$ cat config.mk
export PLATFORM = asap7
export DESIGN_NAME = ahb_uart_fifo_flat
export DESIGN_NICKNAME = d
export VERILOG_FILES = /design/src/rtl/ahb_uart_pkg.sv /design/src/rtl/bus_protocol_if.sv /design/src/rtl/uart_sync_fifo.sv /design/src/rtl/ahb_uart_fifo.sv /design/src/flat_wrapper.sv
export SDC_FILE = /design/constraint.sdc
export NUM_CORES = 1
export LEC_CHECK = 0
export BUFFER_PORTS_ARGS = -buffer_cell BUFx2_ASAP7_75t_R
export CAP_MARGIN = 20
export CORE_MARGIN = 1
export CORE_UTILIZATION = 35
export CORNER = BC
export DETAILED_ROUTE_END_ITERATION = 10
export PLACE_DENSITY = 0.58
export SLEW_MARGIN = 10
export SYNTH_ARGS = -nofsm -noshare
export SYNTH_HDL_FRONTEND = slang
export SYNTH_SLANG_ARGS = --single-unit
$ cat constraint.sdc
# times in ps, capacitances in fF
create_clock -name clk -period 330 [get_ports clk]
set_input_delay 49.5 -clock clk [delete_from_list [all_inputs] [get_ports clk]]
set_output_delay 49.5 -clock clk [all_outputs]
set_load 2 [all_outputs]
$ cat src/rtl/ahb_uart_pkg.sv
// Shared definitions for the bus-attached UART: register decode, bit positions
// and the transmit sequencer states.
package ahb_uart_pkg;

  typedef enum logic [2:0] {
    ADDR_STATUS   = 3'd0,
    ADDR_CTRL     = 3'd1,
    ADDR_RXDATA   = 3'd2,
    ADDR_TXDATA   = 3'd3,
    ADDR_IRQ_EN   = 3'd4,
    ADDR_IRQ_STAT = 3'd5
  } reg_addr_e;

  localparam int CTRL_RX_EN    = 16;
  localparam int CTRL_TX_EN    = 17;
  localparam int CTRL_RX_FLUSH = 18;
  localparam int CTRL_TX_FLUSH = 19;

  localparam int STAT_RX_EMPTY = 0;
  localparam int STAT_RX_FULL  = 1;
  localparam int STAT_TX_EMPTY = 2;
  localparam int STAT_TX_FULL  = 3;
  localparam int STAT_TX_BUSY  = 4;

  localparam int IRQ_RX_NONEMPTY = 0;
  localparam int IRQ_TX_IDLE     = 1;
  localparam int IRQ_RX_ERR      = 2;
  localparam int IRQ_RX_OVF      = 3;
  localparam int IRQ_TX_OVF      = 4;
  localparam int IRQ_W           = 5;

  typedef enum logic [1:0] {
    TX_IDLE = 2'd0,
    TX_LOAD = 2'd1,
    TX_SEND = 2'd2
  } tx_state_e;

  function automatic logic [7:0] sat8(input logic [8:0] c);
    return (c > 9'd255) ? 8'hFF : c[7:0];
  endfunction

endpackage

$ cat src/rtl/bus_protocol_if.sv
// Simple single-cycle register bus; the peripheral never stalls.
interface bus_protocol_if;
  logic [31:0] addr;
  logic [31:0] wdata;
  logic [31:0] rdata;
  logic [3:0]  strobe;
  logic        ren;
  logic        wen;
  logic        error;
  logic        request_stall;

  modport peripheral_vital (
    input  addr, wdata, strobe, ren, wen,
    output rdata, error, request_stall
  );

  modport vital (
    output addr, wdata, strobe, ren, wen,
    input  rdata, error, request_stall
  );
endinterface

$ cat src/rtl/uart_sync_fifo.sv
// Single-clock FIFO with naturally wrapping pointers and an explicit occupancy count.
module uart_sync_fifo #(
  parameter int WIDTH = 8,
  parameter int DEPTH = 16
) (
  input  logic                     clk,
  input  logic                     nReset,
  input  logic                     flush,
  input  logic                     push,
  input  logic                     pop,
  input  logic [WIDTH-1:0]         wdata,
  output logic [WIDTH-1:0]         rdata,
  output logic                     full,
  output logic                     empty,
  output logic [$clog2(DEPTH):0]   count
);
  localparam int AW = $clog2(DEPTH);

  logic [WIDTH-1:0] mem [DEPTH];
  logic [AW-1:0]    wr_ptr;
  logic [AW-1:0]    rd_ptr;
  logic             do_push;
  logic             do_pop;

  assign empty   = (count == '0);
  assign full    = (count == (AW+1)'(DEPTH));
  assign do_pop  = pop && !empty;
  // A full FIFO still accepts a push when the same cycle frees a slot.
  assign do_push = push && (!full || do_pop);
  assign rdata   = mem[rd_ptr];

  always_ff @(posedge clk) begin
    if (!nReset || flush) begin
      wr_ptr <= '0;
      rd_ptr <= '0;
      count  <= '0;
    end else begin
      if (do_push) wr_ptr <= wr_ptr + 1'b1;
      if (do_pop)  rd_ptr <= rd_ptr + 1'b1;
      case ({do_push, do_pop})
        2'b10:   count <= count + 1'b1;
        2'b01:   count <= count - 1'b1;
        default: count <= count;
      endcase
    end
  end

  always_ff @(posedge clk) begin
    if (do_push) mem[wr_ptr] <= wdata;
  end

endmodule

$ cat src/rtl/ahb_uart_fifo.sv
// UART peripheral: register file, RX/TX FIFOs, 8N1 serial engines and TX sequencer.
// TX sequencer states:
//   TX_IDLE | waiting for tx_en and a queued byte
//   TX_LOAD | latch FIFO head, pop it, pulse tx_valid
//   TX_SEND | engine shifting the byte out, wait for tx_done
module ahb_uart_fifo
  import ahb_uart_pkg::*;
#(
  parameter logic [15:0] DEFAULT_RATE = 16'd5207,
  parameter int          RX_DEPTH     = 16,
  parameter int          TX_DEPTH     = 16
) (
  input  logic clk,
  input  logic nReset,
  input  logic rx,
  output logic tx,
  output logic irq,
  bus_protocol_if.peripheral_vital bp
);
  localparam int RX_AW = $clog2(RX_DEPTH);
  localparam int TX_AW = $clog2(TX_DEPTH);

  logic [2:0]  widx;
  logic        mapped;
  logic        rd_hit, wr_hit;
  logic        ctrl_wr, txdata_wr, irqen_wr, irqstat_wr, rxdata_rd;
  logic [15:0] rate, rate_next, rate_m1;
  logic        rx_en, tx_en, eng_hold, eng_rst;
  logic        rx_flush, tx_flush;
  logic [IRQ_W-1:0] irq_en, irq_stat, w1c;
  logic        rx_err_f, rx_ovf_f, tx_ovf_f;

  logic [7:0]       rx_head, tx_head;
  logic             rx_full, rx_empty, tx_full, tx_empty;
  logic [RX_AW:0]   rx_cnt;
  logic [TX_AW:0]   tx_cnt;
  logic             rx_push, rx_pop, tx_push, tx_pop;

  tx_state_e   tx_state;
  logic        tx_valid, tx_busy;
  logic [7:0]  tx_data;

  logic        tx_act, tx_done;
  logic [9:0]  tx_sh;
  logic [3:0]  tx_bits;
  logic [15:0] tx_tmr;

  logic        rx_s1, rx_s2, rx_act, rx_done, rx_err_p;
  logic [3:0]  rx_bits;
  logic [15:0] rx_tmr;
  logic [7:0]  rx_sh;

  logic        unused_bits;

  assign widx       = bp.addr[4:2];
  assign mapped     = (bp.addr[31:5] == '0) && (bp.addr[1:0] == 2'b00) && (widx <= 3'd5);
  assign rd_hit     = bp.ren && mapped;
  assign wr_hit     = bp.wen && mapped;
  assign ctrl_wr    = wr_hit && (widx == ADDR_CTRL);
  assign txdata_wr  = wr_hit && (widx == ADDR_TXDATA);
  assign irqen_wr   = wr_hit && (widx == ADDR_IRQ_EN);
  assign irqstat_wr = wr_hit && (widx == ADDR_IRQ_STAT);
  assign rxdata_rd  = rd_hit && (widx == ADDR_RXDATA);

  assign bp.error         = (bp.ren || bp.wen) && !mapped;
  assign bp.request_stall = 1'b0;
  assign unused_bits      = ^{bp.wdata[31:20], bp.strobe[3]};

  assign rate_next = {bp.strobe[1] ? bp.wdata[15:8] : rate[15:8],
                      bp.strobe[0] ? bp.wdata[7:0]  : rate[7:0]};
  assign rate_m1   = rate - 16'd1;
  assign rx_flush  = ctrl_wr && bp.strobe[2] && bp.wdata[CTRL_RX_FLUSH];
  assign tx_flush  = ctrl_wr && bp.strobe[2] && bp.wdata[CTRL_TX_FLUSH];
  assign eng_rst   = !nReset || eng_hold;
  assign w1c       = (irqstat_wr && bp.strobe[0]) ? bp.wdata[IRQ_W-1:0] : '0;

  always_ff @(posedge clk) begin
    if (!nReset) begin
      rate     <= DEFAULT_RATE;
      rx_en    <= 1'b1;
      tx_en    <= 1'b1;
      eng_hold <= 1'b0;
      irq_en   <= '0;
    end else begin
      eng_hold <= ctrl_wr && (bp.strobe[0] || bp.strobe[1]);
      if (ctrl_wr && (bp.strobe[0] || bp.strobe[1]))
        rate <= (rate_next == 16'd0) ? 16'd1 : rate_next;
      if (ctrl_wr && bp.strobe[2]) begin
        rx_en <= bp.wdata[CTRL_RX_EN];
        tx_en <= bp.wdata[CTRL_TX_EN];
      end
      if (irqen_wr && bp.strobe[0]) irq_en <= bp.wdata[IRQ_W-1:0];
    end
  end

  assign rx_push = rx_done && rx_en;
  assign rx_pop  = rxdata_rd;
  assign tx_push = txdata_wr && bp.strobe[0];
  assign tx_pop  = (tx_state == TX_LOAD) && !tx_empty;

  uart_sync_fifo #(.WIDTH(8), .DEPTH(RX_DEPTH)) u_rx_fifo (
    .clk(clk), .nReset(nReset), .flush(rx_flush),
    .push(rx_push), .pop(rx_pop), .wdata(rx_sh), .rdata(rx_head),
    .full(rx_full), .empty(rx_empty), .count(rx_cnt)
  );

  uart_sync_fifo #(.WIDTH(8), .DEPTH(TX_DEPTH)) u_tx_fifo (
    .clk(clk), .nReset(nReset), .flush(tx_flush),
    .push(tx_push), .pop(tx_pop), .wdata(bp.wdata[7:0]), .rdata(tx_head),
    .full(tx_full), .empty(tx_empty), .count(tx_cnt)
  );

  // Set wins over a same-cycle clear.
  always_ff @(posedge clk) begin
    if (!nReset) begin
      rx_err_f <= 1'b0;
      rx_ovf_f <= 1'b0;
      tx_ovf_f <= 1'b0;
    end else begin
      rx_err_f <= rx_err_p || (rx_err_f && !w1c[IRQ_RX_ERR]);
      rx_ovf_f <= (rx_push && rx_full && !(rx_pop && !rx_empty)) ||
                  (rx_ovf_f && !w1c[IRQ_RX_OVF]);
      tx_ovf_f <= (tx_push && tx_full && !tx_pop) ||
                  (tx_ovf_f && !w1c[IRQ_TX_OVF]);
    end
  end

  assign tx_busy  = (tx_state != TX_IDLE);
  assign irq_stat = {tx_ovf_f, rx_ovf_f, rx_err_f, tx_empty && !tx_busy, !rx_empty};
  assign irq      = |(irq_stat & irq_en);

  always_comb begin
    bp.rdata = 32'h0;
    if (rd_hit) begin
      case (widx)
        ADDR_STATUS:   bp.rdata = {sat8(9'(rx_cnt)), sat8(9'(tx_cnt)), 11'b0,
                                   tx_busy, tx_full, tx_empty, rx_full, rx_empty};
        ADDR_CTRL:     bp.rdata = {14'b0, tx_en, rx_en, rate};
        ADDR_RXDATA:   bp.rdata = rx_empty ? 32'h8000_0000 : {24'b0, rx_head};
        ADDR_IRQ_EN:   bp.rdata = {{(32-IRQ_W){1'b0}}, irq_en};
        ADDR_IRQ_STAT: bp.rdata = {{(32-IRQ_W){1'b0}}, irq_stat};
        default:       bp.rdata = 32'h0;
      endcase
    end
  end

  // A rate change also resets the sequencer: the engine it waits on loses its frame.
  always_ff @(posedge clk) begin
    if (eng_rst) begin
      tx_state <= TX_IDLE;
      tx_valid <= 1'b0;
      tx_data  <= 8'h00;
    end else begin
      tx_valid <= 1'b0;
      case (tx_state)
        TX_IDLE: if (tx_en && !tx_empty) tx_state <= TX_LOAD;
        TX_LOAD: begin
          if (tx_empty) begin
            tx_state <= TX_IDLE;
          end else begin
            tx_data  <= tx_head;
            tx_valid <= 1'b1;
            tx_state <= TX_SEND;
          end
        end
        TX_SEND: if (tx_done) tx_state <= TX_IDLE;
        default: tx_state <= TX_IDLE;
      endcase
    end
  end

  // TX engine: 10-bit 8N1 shifter, each bit held for rate clocks.
  always_ff @(posedge clk) begin
    if (eng_rst) begin
      tx_act  <= 1'b0;
      tx_done <= 1'b0;
      tx_sh   <= '1;
      tx_bits <= 4'd0;
      tx_tmr  <= 16'd0;
    end else begin
      tx_done <= 1'b0;
      if (!tx_act) begin
        if (tx_valid) begin
          tx_act  <= 1'b1;
          tx_sh   <= {1'b1, tx_data, 1'b0};
          tx_bits <= 4'd10;
          tx_tmr  <= rate_m1;
        end
      end else if (tx_tmr == 16'd0) begin
        tx_tmr  <= rate_m1;
        tx_sh   <= {1'b1, tx_sh[9:1]};
        tx_bits <= tx_bits - 4'd1;
        if (tx_bits == 4'd1) begin
          tx_act  <= 1'b0;
          tx_done <= 1'b1;
        end
      end else begin
        tx_tmr <= tx_tmr - 16'd1;
      end
    end
  end

  assign tx = !tx_act || tx_sh[0];

  // RX engine: sample mid-bit, start bit revalidated, bad stop bit reports an error.
  always_ff @(posedge clk) begin
    if (eng_rst) begin
      rx_s1    <= 1'b1;
      rx_s2    <= 1'b1;
      rx_act   <= 1'b0;
      rx_done  <= 1'b0;
      rx_err_p <= 1'b0;
      rx_bits  <= 4'd0;
      rx_tmr   <= 16'd0;
      rx_sh    <= 8'h00;
    end else begin
      rx_s1    <= rx;
      rx_s2    <= rx_s1;
      rx_done  <= 1'b0;
      rx_err_p <= 1'b0;
      if (!rx_act) begin
        if (!rx_s2) begin
          rx_act  <= 1'b1;
          rx_bits <= 4'd0;
          rx_tmr  <= rate >> 1;
        end
      end else if (rx_tmr == 16'd0) begin
        rx_tmr <= rate_m1;
        if (rx_bits == 4'd0) begin
          if (rx_s2) rx_act <= 1'b0;
          else       rx_bits <= 4'd1;
        end else if (rx_bits <= 4'd8) begin
          rx_sh   <= {rx_s2, rx_sh[7:1]};
          rx_bits <= rx_bits + 4'd1;
        end else begin
          rx_act <= 1'b0;
          if (rx_s2) rx_done  <= 1'b1;
          else       rx_err_p <= 1'b1;
        end
      end else begin
        rx_tmr <= rx_tmr - 16'd1;
      end
    end
  end

endmodule

$ cat src/flat_wrapper.sv
// flat-port wrapper written by rule: the top's interface ports become plain ports
module ahb_uart_fifo_flat import ahb_uart_pkg::*;
#(
  parameter logic [15:0] DEFAULT_RATE = 16'd5207,
  parameter int          RX_DEPTH     = 16,
  parameter int          TX_DEPTH     = 16
)
  (clk, nReset, rx, tx, irq, bp_addr, bp_wdata, bp_strobe, bp_ren, bp_wen, bp_rdata, bp_error, bp_request_stall);
  bus_protocol_if bp_i ();
  input  logic clk;
  input  logic nReset;
  input  logic rx;
  output logic tx;
  output logic irq;
  input wire logic [$bits(bp_i.addr)-1:0] bp_addr;
  input wire logic [$bits(bp_i.wdata)-1:0] bp_wdata;
  input wire logic [$bits(bp_i.strobe)-1:0] bp_strobe;
  input wire logic [$bits(bp_i.ren)-1:0] bp_ren;
  input wire logic [$bits(bp_i.wen)-1:0] bp_wen;
  output wire logic [$bits(bp_i.rdata)-1:0] bp_rdata;
  output wire logic [$bits(bp_i.error)-1:0] bp_error;
  output wire logic [$bits(bp_i.request_stall)-1:0] bp_request_stall;
  assign bp_i.addr = bp_addr;
  assign bp_i.wdata = bp_wdata;
  assign bp_i.strobe = bp_strobe;
  assign bp_i.ren = bp_ren;
  assign bp_i.wen = bp_wen;
  assign bp_rdata = bp_i.rdata;
  assign bp_error = bp_i.error;
  assign bp_request_stall = bp_i.request_stall;
  ahb_uart_fifo #(.DEFAULT_RATE(DEFAULT_RATE), .RX_DEPTH(RX_DEPTH), .TX_DEPTH(TX_DEPTH)) u_core (.clk(clk), .nReset(nReset), .rx(rx), .tx(tx), .irq(irq), .bp(bp_i));
endmodule
==> insert_results.sql, run 1 <==
INSERT INTO impl_metrics (metric_group, metric, value, unit) VALUES
('drt', 'drt-pass1-iter-count', '4', ''),
('finish', 'drive_gt1_frac', '0.353', ''),
('cts', 'clockRootBuffer', 'BUFx8', ''),
('floorplan', 'initial_core_util', '0.354', ''),
('place', 'place.port_buffers', '89', ''),
('place', 'finalWeightedCongestion', '0.571', ''),
('global_route', 'grt_max_degree', '68', ''),
('timing', 'rsz_0062_raised_after_global_routing', 'yes', ''),
('drt', 'drc_markers', '0', ''),
('power_and_ir_drop', 'p_per_area', '10600', 'nW/um2'),
('power_and_ir_drop', 'vdd_ir_drop_max', '4.42', 'mV'),
('cts', 'cts.reportedPaths.clkPinSlew', '14', 'ps'),
('cts', 'cts_buffers', '22', ''),
('power_and_ir_drop', 'part_of_the_total_power_dissipated_in_combinational_logic', '0.051', ''),
('timing', 'drv_slew', '0', ''),
('floorplan', 'die_area', '973', 'um2'),
('worst_setup_path', 'critical_path_peak_fanout', '8', ''),
('synth', 'yosys_warnings', '1', ''),
('floorplan', 'die_width', '31.2', 'um'),
('cts', 'tritoncts_num_sinks', '388', ''),
('cts', 'clock_path_buffers', '3', ''),
('power_and_ir_drop', 'p_int', '0.00259', 'W'),
('drt', 'via_per_inst', '7.76', ''),
('finish', 'fin_nets', '2462', ''),
('timing', 'worstMarginPinSlew', '162', 'ps'),
('run_status', 'outcome', 'finished, violations left', ''),
('worst_setup_path', 'source_of_the_worst_register_to_register_timing_path', 'u_core.u_rx_fifo.count[3]', ''),
('synth', 'synth.yosys.seq_area_share', '0.379', ''),
('timing', 'max_clock_freq', '2.89', 'GHz'),
('timing', 'post-route-period-util', '1.05', ''),
('worst_setup_path', 'r2r_slack', '24', 'ps'),
('power_and_ir_drop', 'clkPwrFrac', '0.413', ''),
('finish', 'syn2layout_area_growth', '5.17', '%'),
('timing', 'setup_ws', '-15.4', 'ps'),
('place', 'place_inst', '2610', ''),
('worst_setup_path', 'cp.arrival', '296', 'ps'),
('worst_setup_path', 'start_kind', 'flip-flop', ''),
('timing', 'maxSlewHeadroom', '0.494', ''),
('worst_setup_path', 'timing.setup.critical_path_class', 'reg2out', ''),
('power_and_ir_drop', 'net-switching-power', '0.000741', 'W'),
('finish', 'fillCellCount', '3935', ''),
('floorplan', 'placeableCoreArea', '842', 'um2'),
('drt', 'detail_route.wirelength', '6590', 'um'),
('global_route', 'grt_remaining_overflow', '0', ''),
('synth', 'synth-seq-cells', '388', ''),
('min_path', 'worstHoldStart', 'bp_wdata[19]', ''),
('timing', 'hold_viol', '0', ''),
('worst_setup_path', 'crit_required', '281', 'ps'),
('cts', 'h_tree_lvls', '1', ''),
('cts', 'insertion_delay', '77', 'ps'),
('power_and_ir_drop', 'sequentialPowerShare', '0.536', ''),
('finish', 'antenna-diode-count', '0', ''),
('synth', 'count_of_distinct_cell_types_in_the_synthesized_netlist', '42', ''),
('synth', 'syn-cell-area', '298', 'um2'),
('finish', 'final_cell_mix', 'NAND2x1, DFFHQNx1, OA21x2', ''),
('drt', 'routed-via-count', '20700', ''),
('global_route', 'grt_util_all_layers', '0.0784', ''),
('drt', 'ant_nets', '0', ''),
('drt', 'drt-wirelength-per-cell', '2.47', 'um'),
('place', 'place_worst_setup_slack', '2.98', 'ps'),
('global_route', 'grt_first_pass_wirelength', '9870', 'um'),
('synth', 'syn_inst', '2399', ''),
('min_path', 'min-delay-path-class', 'in2reg', ''),
('timing', 'worst_clock_skew', '10.1', 'ps'),
('timing', 'setup_violations', '8', ''),
('floorplan', 'design.portCount', '109', ''),
('drt', 'drt_iter0_drc', '469', ''),
('synth', 'synth_area_per_cell', '0.124', 'um2'),
('power_and_ir_drop', 'power.share.switching', '0.222', ''),
('place', 'place_hpwl', '4440', 'um'),
('run_status', 'failing_checks', 'negative setup slack', ''),
('floorplan', 'row_count', '107', ''),
('power_and_ir_drop', 'power_leakage', '234', 'nW'),
('timing', 'final_period_minus_worst_setup_slack', '345', 'ps'),
('global_route', 'first_global_vias', '18300', ''),
('cts', 'tritoncts', 'done', ''),
('floorplan', 'fp.dieH', '31.2', 'um'),
('finish', 'layout.cells.non_filler', '2669', ''),
('job', 'max_cap_viol_count', '0', ''),
('finish', 'final_common_cell', 'NAND2x1', ''),
('worst_setup_path', 'timing.critical_path.to_type', 'primary output', '');
-- flip-flops by register name (all words and copies together), names as in the netlist, 2 cells and up, named ones only --
signal                   flops
u_core.irq_en                5
u_core.rate                 16
u_core.rx_bits               4
u_core.rx_sh                 8
u_core.rx_tmr               16
u_core.tx_bits               4
u_core.tx_data               8
u_core.tx_sh                 9
u_core.tx_state              2
u_core.tx_tmr               16
u_core.u_rx_fifo.count       5
u_core.u_rx_fifo.mem       128
u_core.u_rx_fifo.rd_ptr      4
u_core.u_rx_fifo.wr_ptr      4
u_core.u_tx_fifo.count       5
u_core.u_tx_fifo.mem       128
u_core.u_tx_fifo.rd_ptr      4
u_core.u_tx_fifo.wr_ptr      4
-- cell families after synthesis --
group | count (synthesis) | synth area share
xor gates and xnor gates | 41 | 0.0221
DFF | 388 | 0.379
and+or+nand+nor | 886 | 0.267
other | 1 | 0.000147
adders and majority gates | 3 | 0.00205
AOI/OAI and AO/OA | 642 | 0.233
buffers and inverters | 438 | 0.0967
-- area by class of cell --
cell class                 count  area, um2  share of cell area
clock buffer                  34       8.54              0.0272
clock inverter                 5      0.671             0.00214
inverter                     224       9.86              0.0314
multi-input combinational   1572        156               0.499
sequential                   388        113               0.361
tap                          268       7.81              0.0249
tie                            6      0.262            0.000837
timing repair buffer         172       16.9              0.0538
-- Yosys cell counts (all sizes together) --
cell type | number | share of area
NAND3 | 5 | 0.0027
XNOR2 | 35 | 0.019
AO221 | 5 | 0.0024
OR3 | 118 | 0.035
OA31 | 1 | 0.00073
AOI221 | 3 | 0.0021
OAI21 | 12 | 0.0047
OR4 | 26 | 0.0090
DFFHQN | 388 | 0.38
AOI22 | 1 | 0.00049
AOI21 | 13 | 0.0051
NAND2 | 467 | 0.14
INV | 224 | 0.033
AOI211 | 3 | 0.0018
OR5 | 14 | 0.0055
OAI22 | 7 | 0.0034
OA222 | 2 | 0.0012
OA21 | 310 | 0.11
OA22 | 2 | 0.00098
NOR2 | 53 | 0.016
AND5 | 14 | 0.0055
FA | 3 | 0.0021
AND4 | 24 | 0.0082
TIELO | 1 | 0.00015
AO21 | 75 | 0.022
AO32 | 15 | 0.0059
AND2 | 70 | 0.021
AO22 | 8 | 0.0035
OA211 | 185 | 0.072
BUF | 214 | 0.064
XOR2 | 6 | 0.0032
AND3 | 80 | 0.023
OR2 | 15 | 0.0047
-- per-stage QoR --
step	hold slack [ps]	power (W)	TNS, ps	util	instance area, um2
finish	4.98	0.00334	-103	0.372	314
global route	2.02	0.00340	-169	0.372	314
CTS	0.293	0.00336	-104	0.371	313
detailed placement	33.9	0.00202	0	0.357	301
global placement	34.2	0.00202	0	0.357	301
floorplan	30.4	0.00199	0	-	298
-- power groups by stage --
stage	logic [W]	clock network, W	registers (W)
finish	0.000172	0.00138	0.00179
global placement	0.000169	0	0.00185
detailed placement	0.000170	0	0.00185
CTS	0.000172	0.00139	0.00179
global route	0.000179	0.00144	0.00179
floorplan	0.000142	0	0.00185
-- worst max-delay path: stages, from the launching register on --
cell      delay (ps)
DFFHQNx2          42
BUFx6f            18
BUFx12f           18
BUFx12f           15
NAND2x2            5
OA211x2           27
OR3x1             25
AND3x1            14
OA21x2            16
OA21x2            17
BUFx3             14
-- what timing repair did --
item,in CTS,in global routing
hold buffers,5,0
cloned,4,3
hold endpoints to repair,5,0
pin swaps,2,22
setup endpoints to repair,8,8
setup buffers,9,0
resized for setup,23,18
-- per-layer routing --
| layer | up-vias | track usage | routed length (um) |
|---|---|---|---|
| M1 | 8020 | - | - |
| M2 | 11600 | 0.200 | 2920 |
| M3 | 970 | 0.157 | 3110 |
| M4 | 91 | 0.0129 | 438 |
| M5 | 0 | 0.0105 | 111 |
| M6 | 0 | 0 | 0 |
| M7 | - | 0 | 0 |
-- path summary, 6_finish.rpt --
kind | depth (start not counted) | endpoint
max | 10 | bp_rdata[1]
min | 4 | u_core.u_tx_fifo.count[2]
max reg2reg | 10 | u_core.u_rx_fifo.count[3]
min reg2reg | 1 | u_core.rx_s2
Power figures use the tool's default switching activity.
==> run 2: changes to the inputs <==
--- a/config.mk
+++ b/config.mk
@@ -5,12 +5,12 @@
 export SDC_FILE = /design/constraint.sdc
 export NUM_CORES = 1
 export LEC_CHECK = 0
-export BUFFER_PORTS_ARGS = -buffer_cell BUFx2_ASAP7_75t_R
 export CAP_MARGIN = 20
 export CORE_MARGIN = 1
 export CORE_UTILIZATION = 35
 export CORNER = BC
 export DETAILED_ROUTE_END_ITERATION = 10
+export DONT_BUFFER_PORTS = 1
 export PLACE_DENSITY = 0.58
 export SLEW_MARGIN = 10
 export SYNTH_ARGS = -nofsm -noshare
==> constraint.sdc (replaced) <==
# times in ps, capacitances in fF
create_clock -name clk -period 290 [get_ports clk]
set_input_delay 43.5 -clock clk [delete_from_list [all_inputs] [get_ports clk]]
set_output_delay 43.5 -clock clk [all_outputs]
set_load 2 [all_outputs]
==> insert_results.sql, run 2 (synthesized netlist as in run 1, its figures left out) <==
INSERT INTO impl_metrics (metric_group, metric, value, unit) VALUES
('run_status', 'outcome', 'finished, violations left', ''),
('run_status', 'failing_checks', 'negative setup slack', ''),
('timing', 'drv_slew', '0', ''),
('floorplan', 'initial_core_util', '0.354', ''),
('timing', 'max_clock_freq', '3.06', 'GHz'),
('timing', 'worstMarginPinSlew', '149', 'ps'),
('timing', 'final_period_minus_worst_setup_slack', '326', 'ps'),
('cts', 'tritoncts', 'done', ''),
('global_route', 'grt_max_degree', '35', ''),
('finish', 'finish.instance_area', '313', 'um2'),
('drt', 'ant_nets', '0', ''),
('drt', 'detail_route.wirelength', '6680', 'um'),
('cts', 'insertion_delay', '73', 'ps'),
('timing', 'fin_worst_hold_slack', '6.81', 'ps'),
('global_route', 'grt_first_pass_wirelength', '10000', 'um'),
('floorplan', 'die_area', '973', 'um2'),
('power_and_ir_drop', 'p_per_area', '12600', 'nW/um2'),
('worst_setup_path', 'timing.critical_path.slowest_cell_delay', '42', 'ps'),
('finish', 'final_cell_mix', 'NAND2x1, DFFHQNx1, OA21x2', ''),
('place', 'place.port_buffers', '0', ''),
('cts', 'cts.reportedPaths.clkPinSlew', '20', 'ps'),
('timing', 'hold_viol', '0', ''),
('worst_setup_path', 'crit_family', 'compound AO/OA/AOI/OAI gates', ''),
('job', 'max_cap_viol_count', '0', ''),
('worst_setup_path', 'crit_required', '247', 'ps'),
('cts', 'cts_buffers', '22', ''),
('finish', 'antenna-diode-count', '0', ''),
('finish', 'syn2layout_area_growth', '4.95', '%'),
('worst_setup_path', 'timing.critical_path.to_type', 'primary output', ''),
('timing', 'rsz_0062_raised_after_global_routing', 'yes', ''),
('floorplan', 'design.portCount', '109', ''),
('cts', 'tritoncts_num_sinks', '388', ''),
('place', 'finalWeightedCongestion', '0.569', ''),
('drt', 'drt-pass1-iter-count', '4', ''),
('timing', 'post-route-period-util', '1.13', ''),
('power_and_ir_drop', 'report.power.total', '0.00395', 'W'),
('place', 'place_worst_setup_slack', '-0.292', 'ps'),
('timing', 'setup_ws', '-36.5', 'ps'),
('worst_setup_path', 'timing.setup.critical_path_class', 'reg2out', ''),
('drt', 'drc_markers', '0', ''),
('worst_setup_path', 'cp_most_frequent_cell', 'OA21x2', ''),
('global_route', 'grt_remaining_overflow', '0', ''),
('finish', 'reg.largest.list', 'u_core.u_rx_fifo.mem x128, u_core.u_tx_fifo.mem x128', ''),
('floorplan', 'row_count', '107', ''),
('worst_setup_path', 'cp_cell_sequence', 'BUFx6f -> BUFx10 -> NAND2x1 -> OA211x2 -> OR3x1 -> AND3x1 -> OA21x2 -> OA21x2', ''),
('drt', 'routed-via-count', '20400', ''),
('finish', 'drive_gt1_frac', '0.344', ''),
('finish', 'fin_nets', '2430', ''),
('drt', 'drt-wirelength-per-cell', '2.53', 'um'),
('timing', 'timing.setup.tns', '-271', 'ps'),
('place', 'cell_area_reported_after_detailed_placement', '298', 'um2'),
('floorplan', 'fp.dieH', '31.2', 'um'),
('finish', 'final_common_cell', 'NAND2x1', ''),
('timing', 'worst_clock_skew', '9.07', 'ps'),
('timing', 'maxSlewHeadroom', '0.536', ''),
('worst_setup_path', 'cp.arrival', '283', 'ps'),
('place', 'place_hpwl', '4470', 'um'),
('worst_setup_path', 'worst_path_max_delay_cell', 'DFFHQNx2', ''),
('floorplan', 'placeableCoreArea', '842', 'um2'),
('floorplan', 'die_width', '31.2', 'um'),
('global_route', 'first_global_vias', '18100', ''),
('worst_setup_path', 'critical_path_peak_fanout', '28', ''),
('power_and_ir_drop', 'vdd_ir_drop_max', '5.33', 'mV'),
('power_and_ir_drop', 'power_leakage', '236', 'nW'),
('cts', 'h_tree_lvls', '1', ''),
('worst_setup_path', 'timing.critical_path.buf_inv', '2', ''),
('global_route', 'grt_util_all_layers', '0.0803', ''),
('cts', 'clockRootBuffer', 'BUFx8', ''),
('cts', 'clock_path_buffers', '3', ''),
('worst_setup_path', 'start_kind', 'flip-flop', ''),
('drt', 'via_per_inst', '7.72', ''),
('timing', 'setup_violations', '8', ''),
('drt', 'drt_iter0_drc', '476', ''),
('min_path', 'min-delay-path-class', 'in2reg', '');
run 2: path summary, 6_finish.rpt:
kind | end | slack, ps | cells past startpoint | startpoint
max reg2reg | u_core.u_rx_fifo.count[3] | 24 | 10 | u_core.u_rx_fifo.count[1]
min reg2reg | u_core.rx_s2 | 31 | 1 | u_core.rx_s1
min | u_core.u_tx_fifo.mem[0][2] | 7 | 2 | bp_wdata[2]
max | bp_rdata[3] | -36 | 8 | flip-flop
run 2: repair_timing:
item,in CTS,in global routing
hold buffers,41,0
resized for setup,17,5
pin swaps,1,1
setup buffers,3,2
hold endpoints to repair,161,0
setup endpoints to repair,8,16
cloned,1,0
run 2: where the power goes:
group | switching, W | leakage, nW | internal [W]
Clock | 0.000756 | 10.3 | 0.000985
Sequential | 0.0000104 | 58.0 | 0.00202
Combinational | 0.0000902 | 168 | 0.0000888
run 2: final cells by class:
class                           instances  area [um2]
Clock buffer                           34        9.89
Inverter                              224        9.86
Multi-Input combinational cell       1572         156
Sequential cell                       388         113
Tie cell                                6       0.262
Clock inverter                          6       0.539
Timing Repair Buffer                  140        15.0
Tap cell                              268        7.81
Fill cell                            3928         530
run 2: metal layers:
metal  share of wire  GRT usage  wire length (um)  up-vias
M4             0.083     0.0194               553      125
M7                 0          0                 0        -
M6                 0          0                 0        0
M3              0.47      0.157              3110      932
M5             0.024     0.0134               161        0
M1                 -          -                 -     7956
M2              0.43      0.201              2850    11400
run 2: stage by stage:
| step | util | cells |
|---|---|---|
| after detailed placement | 0.354 | 2551 |
| after floorplan | - | 2404 |
| final | 0.371 | 2638 |
| after global placement | 0.354 | 2551 |
| after CTS | 0.371 | 2636 |
| after global routing | 0.371 | 2638 |
==> run 3: changes to the inputs <==
--- a/config.mk
+++ b/config.mk
@@ -12,6 +12,7 @@
 export DETAILED_ROUTE_END_ITERATION = 10
 export DONT_BUFFER_PORTS = 1
 export PLACE_DENSITY = 0.58
+export SKIP_LAST_GASP = 1
 export SLEW_MARGIN = 10
 export SYNTH_ARGS = -nofsm -noshare
 export SYNTH_HDL_FRONTEND = slang
==> constraint.sdc (replaced) <==
# times in ps, capacitances in fF
create_clock -name clk -period 280 [get_ports clk]
set_input_delay 42 -clock clk [delete_from_list [all_inputs] [get_ports clk]]
set_output_delay 42 -clock clk [all_outputs]
set_load 2 [all_outputs]
==> insert_results.sql, run 3 (synthesized netlist as in run 1, its figures left out) <==
INSERT INTO impl_metrics (metric_group, metric, value, unit) VALUES
('run_status', 'outcome', 'finished, violations left', ''),
('run_status', 'failing_checks', 'negative setup slack', ''),
('worst_setup_path', 'worst_path_max_delay_cell', 'DFFHQNx2', ''),
('drt', 'drt_iter0_drc', '519', ''),
('power_and_ir_drop', 'p_int', '0.00305', 'W'),
('finish', 'finish.utilization', '0.373', ''),
('global_route', 'grt_first_pass_wirelength', '10100', 'um'),
('drt', 'drc_markers', '0', ''),
('timing', 'setup_violations', '8', ''),
('worst_setup_path', 'timing.critical_path.to_type', 'primary output', ''),
('power_and_ir_drop', 'net-switching-power', '0.000852', 'W'),
('finish', 'final_common_cell', 'NAND2x1', ''),
('timing', 'drv_slew', '0', ''),
('floorplan', 'placeableCoreArea', '842', 'um2'),
('power_and_ir_drop', 'sequentialPowerShare', '0.539', ''),
('finish', 'antenna-diode-count', '0', ''),
('min_path', 'min-delay-path-class', 'in2reg', ''),
('global_route', 'first_global_vias', '18300', ''),
('drt', 'via_per_inst', '7.82', ''),
('drt', 'ant_nets', '0', ''),
('cts', 'tritoncts', 'done', ''),
('worst_setup_path', 'start_kind', 'flip-flop', ''),
('timing', 'max_clock_freq', '3.12', 'GHz'),
('drt', 'routed-via-count', '20800', ''),
('timing', 'maxSlewHeadroom', '0.606', ''),
('drt', 'detail_route.wirelength', '6800', 'um'),
('floorplan', 'design.portCount', '109', ''),
('worst_setup_path', 'cp.arrival', '279', 'ps'),
('floorplan', 'initial_core_util', '0.354', ''),
('timing', 'hold_viol', '0', ''),
('finish', 'fin_nets', '2454', ''),
('cts', 'cts_buffers', '21', ''),
('power_and_ir_drop', 'power_leakage', '238', 'nW'),
('global_route', 'grt_util_all_layers', '0.0808', ''),
('worst_setup_path', 'timing.critical_path.slowest_cell_delay', '53', 'ps'),
('cts', 'cts.reportedPaths.clkPinSlew', '15', 'ps'),
('finish', 'final_cell_mix', 'NAND2x1, DFFHQNx1, OA21x2', ''),
('drt', 'drt-pass1-iter-count', '4', ''),
('cts', 'clock_path_buffers', '3', ''),
('worst_setup_path', 'cp_cell_sequence', 'BUFx12f -> BUFx12f -> NAND2x1 -> OA211x2 -> OR3x1 -> AND3x1 -> OA21x2 -> OA21x2', ''),
('floorplan', 'die_area', '973', 'um2'),
('drt', 'drt-wirelength-per-cell', '2.56', 'um'),
('floorplan', 'row_count', '107', ''),
('worst_setup_path', 'timing.setup.critical_path_class', 'reg2out', ''),
('power_and_ir_drop', 'power.share.switching', '0.218', ''),
('global_route', 'grt_max_degree', '36', ''),
('power_and_ir_drop', 'clkPwrFrac', '0.411', ''),
('place', 'place_hpwl', '4540', 'um'),
('finish', 'reg.largest.list', 'u_core.u_rx_fifo.mem x128, u_core.u_tx_fifo.mem x128', ''),
('cts', 'insertion_delay', '72', 'ps'),
('worst_setup_path', 'critical_path_peak_fanout', '18', ''),
('finish', 'drive_gt1_frac', '0.352', ''),
('timing', 'rsz_0062_raised_after_global_routing', 'yes', ''),
('timing', 'worstMarginPinSlew', '126', 'ps'),
('timing', 'worst_clock_skew', '8.87', 'ps'),
('cts', 'h_tree_lvls', '1', ''),
('timing', 'setup_ws', '-40.8', 'ps'),
('worst_setup_path', 'source_of_the_worst_register_to_register_timing_path', 'u_core.u_rx_fifo.count[2]', ''),
('global_route', 'grt_remaining_overflow', '0', ''),
('floorplan', 'fp.dieH', '31.2', 'um'),
('floorplan', 'die_width', '31.2', 'um'),
('power_and_ir_drop', 'part_of_the_total_power_dissipated_in_combinational_logic', '0.050', ''),
('timing', 'final_period_minus_worst_setup_slack', '321', 'ps'),
('timing', 'post-route-period-util', '1.15', ''),
('cts', 'clockRootBuffer', 'BUFx8', ''),
('power_and_ir_drop', 'p_per_area', '12400', 'nW/um2'),
('min_path', 'worstHoldStart', 'bp_wdata[0]', ''),
('cts', 'tritoncts_num_sinks', '388', ''),
('power_and_ir_drop', 'vdd_ir_drop_max', '5.89', 'mV'),
('job', 'max_cap_viol_count', '0', ''),
('worst_setup_path', 'crit_required', '238', 'ps'),
('place', 'finalWeightedCongestion', '0.583', ''),
('finish', 'syn2layout_area_growth', '5.41', '%'),
('place', 'place.port_buffers', '0', ''),
('finish', 'layout.cells.non_filler', '2660', ''),
('place', 'place_inst', '2568', '');
-- run 3: cell count changes in the layout (fill, tap and decap cells not counted), moves of 2 or more --
| cell | change |
|---|---|
| BUFx16f | -2 |
| INVx2 | -2 |
| BUFx3 | +14 |
| BUFx4f | +14 |
| DFFHQNx2 | +2 |
| BUFx24 | -3 |
| BUFx12f | +2 |
| DFFHQNx1 | -2 |
-- run 3: worst paths after layout --
| kind | endpoint | slack (ps) | cells past startpoint |
|---|---|---|---|
| max | bp_rdata[7] | -41 | 8 |
| max reg2reg | u_core.u_rx_fifo.count[3] | 15 | 10 |
| min reg2reg | u_core.rx_s2 | 30 | 1 |
| min | u_core.u_tx_fifo.mem[3][0] | 10 | 2 |
-- run 3: timing repair --
item	4_1_cts	5_1_grt
resized for setup	15	11
endpoints found under the setup margin	8	13
pin swaps	0	1
setup buffers	3	3
cloned	3	4
hold buffers	42	0
endpoints found under the hold margin	162	0
-- run 3: worst max-delay path: cells and delay by family (launching register included) --
family / cells / cell delay, ps
flip-flops: 1 / 53
AND/OR/NAND/NOR: 3 / 46
AO/OA/AOI/OAI: 3 / 65
buffers and inverters: 2 / 34
-- run 3: routing by layer --
layer	vias to the layer above	GRT usage	wire length, um
M5	0	0.0130	163
M7	-	0	0
M1	8002	-	-
M4	130	0.0156	497
M3	972	0.161	3220
M6	0	0	0
M2	11700	0.203	2920
-- run 3: cell type report --
| class | instances | area (um2) |
|---|---|---|
| timing repair buffer | 165 | 17.7 |
| clock inverter | 3 | 0.219 |
| tap | 268 | 7.81 |
| sequential | 388 | 113 |
| fill | 3905 | 528 |
| tie | 6 | 0.262 |
| clock buffer | 34 | 8.63 |
| inverter | 224 | 9.86 |
| multi-input combinational | 1572 | 157 |
-- run 3: power groups by stage --
| stage | registers (W) | logic, W | clock network, W |
|---|---|---|---|
| 3_5_place_dp | 0.00218 | 0.000165 | 0 |
| 4_1_cts | 0.00211 | 0.000195 | 0.00163 |
| 6_report | 0.00210 | 0.000196 | 0.00161 |
| 5_1_grt | 0.00210 | 0.000203 | 0.00168 |
| 3_3_place_gp | 0.00218 | 0.000164 | 0 |
| 2_1_floorplan | 0.00218 | 0.000167 | 0 |
-- run 3: metrics by stage --
stage	setup TNS (ps)	area, um2	total power [W]	hold WS (ps)	worst slack [ps]
after detailed placement	0	300	0.00234	31.9	1.36
after global placement	0	300	0.00234	32.1	2.17
after CTS	-317	313	0.00393	2.65	-43.9
final	-318	314	0.00391	9.54	-40.8
after global routing	-411	314	0.00398	4.06	-52.5
after floorplan	0	299	0.00235	30.4	0.201
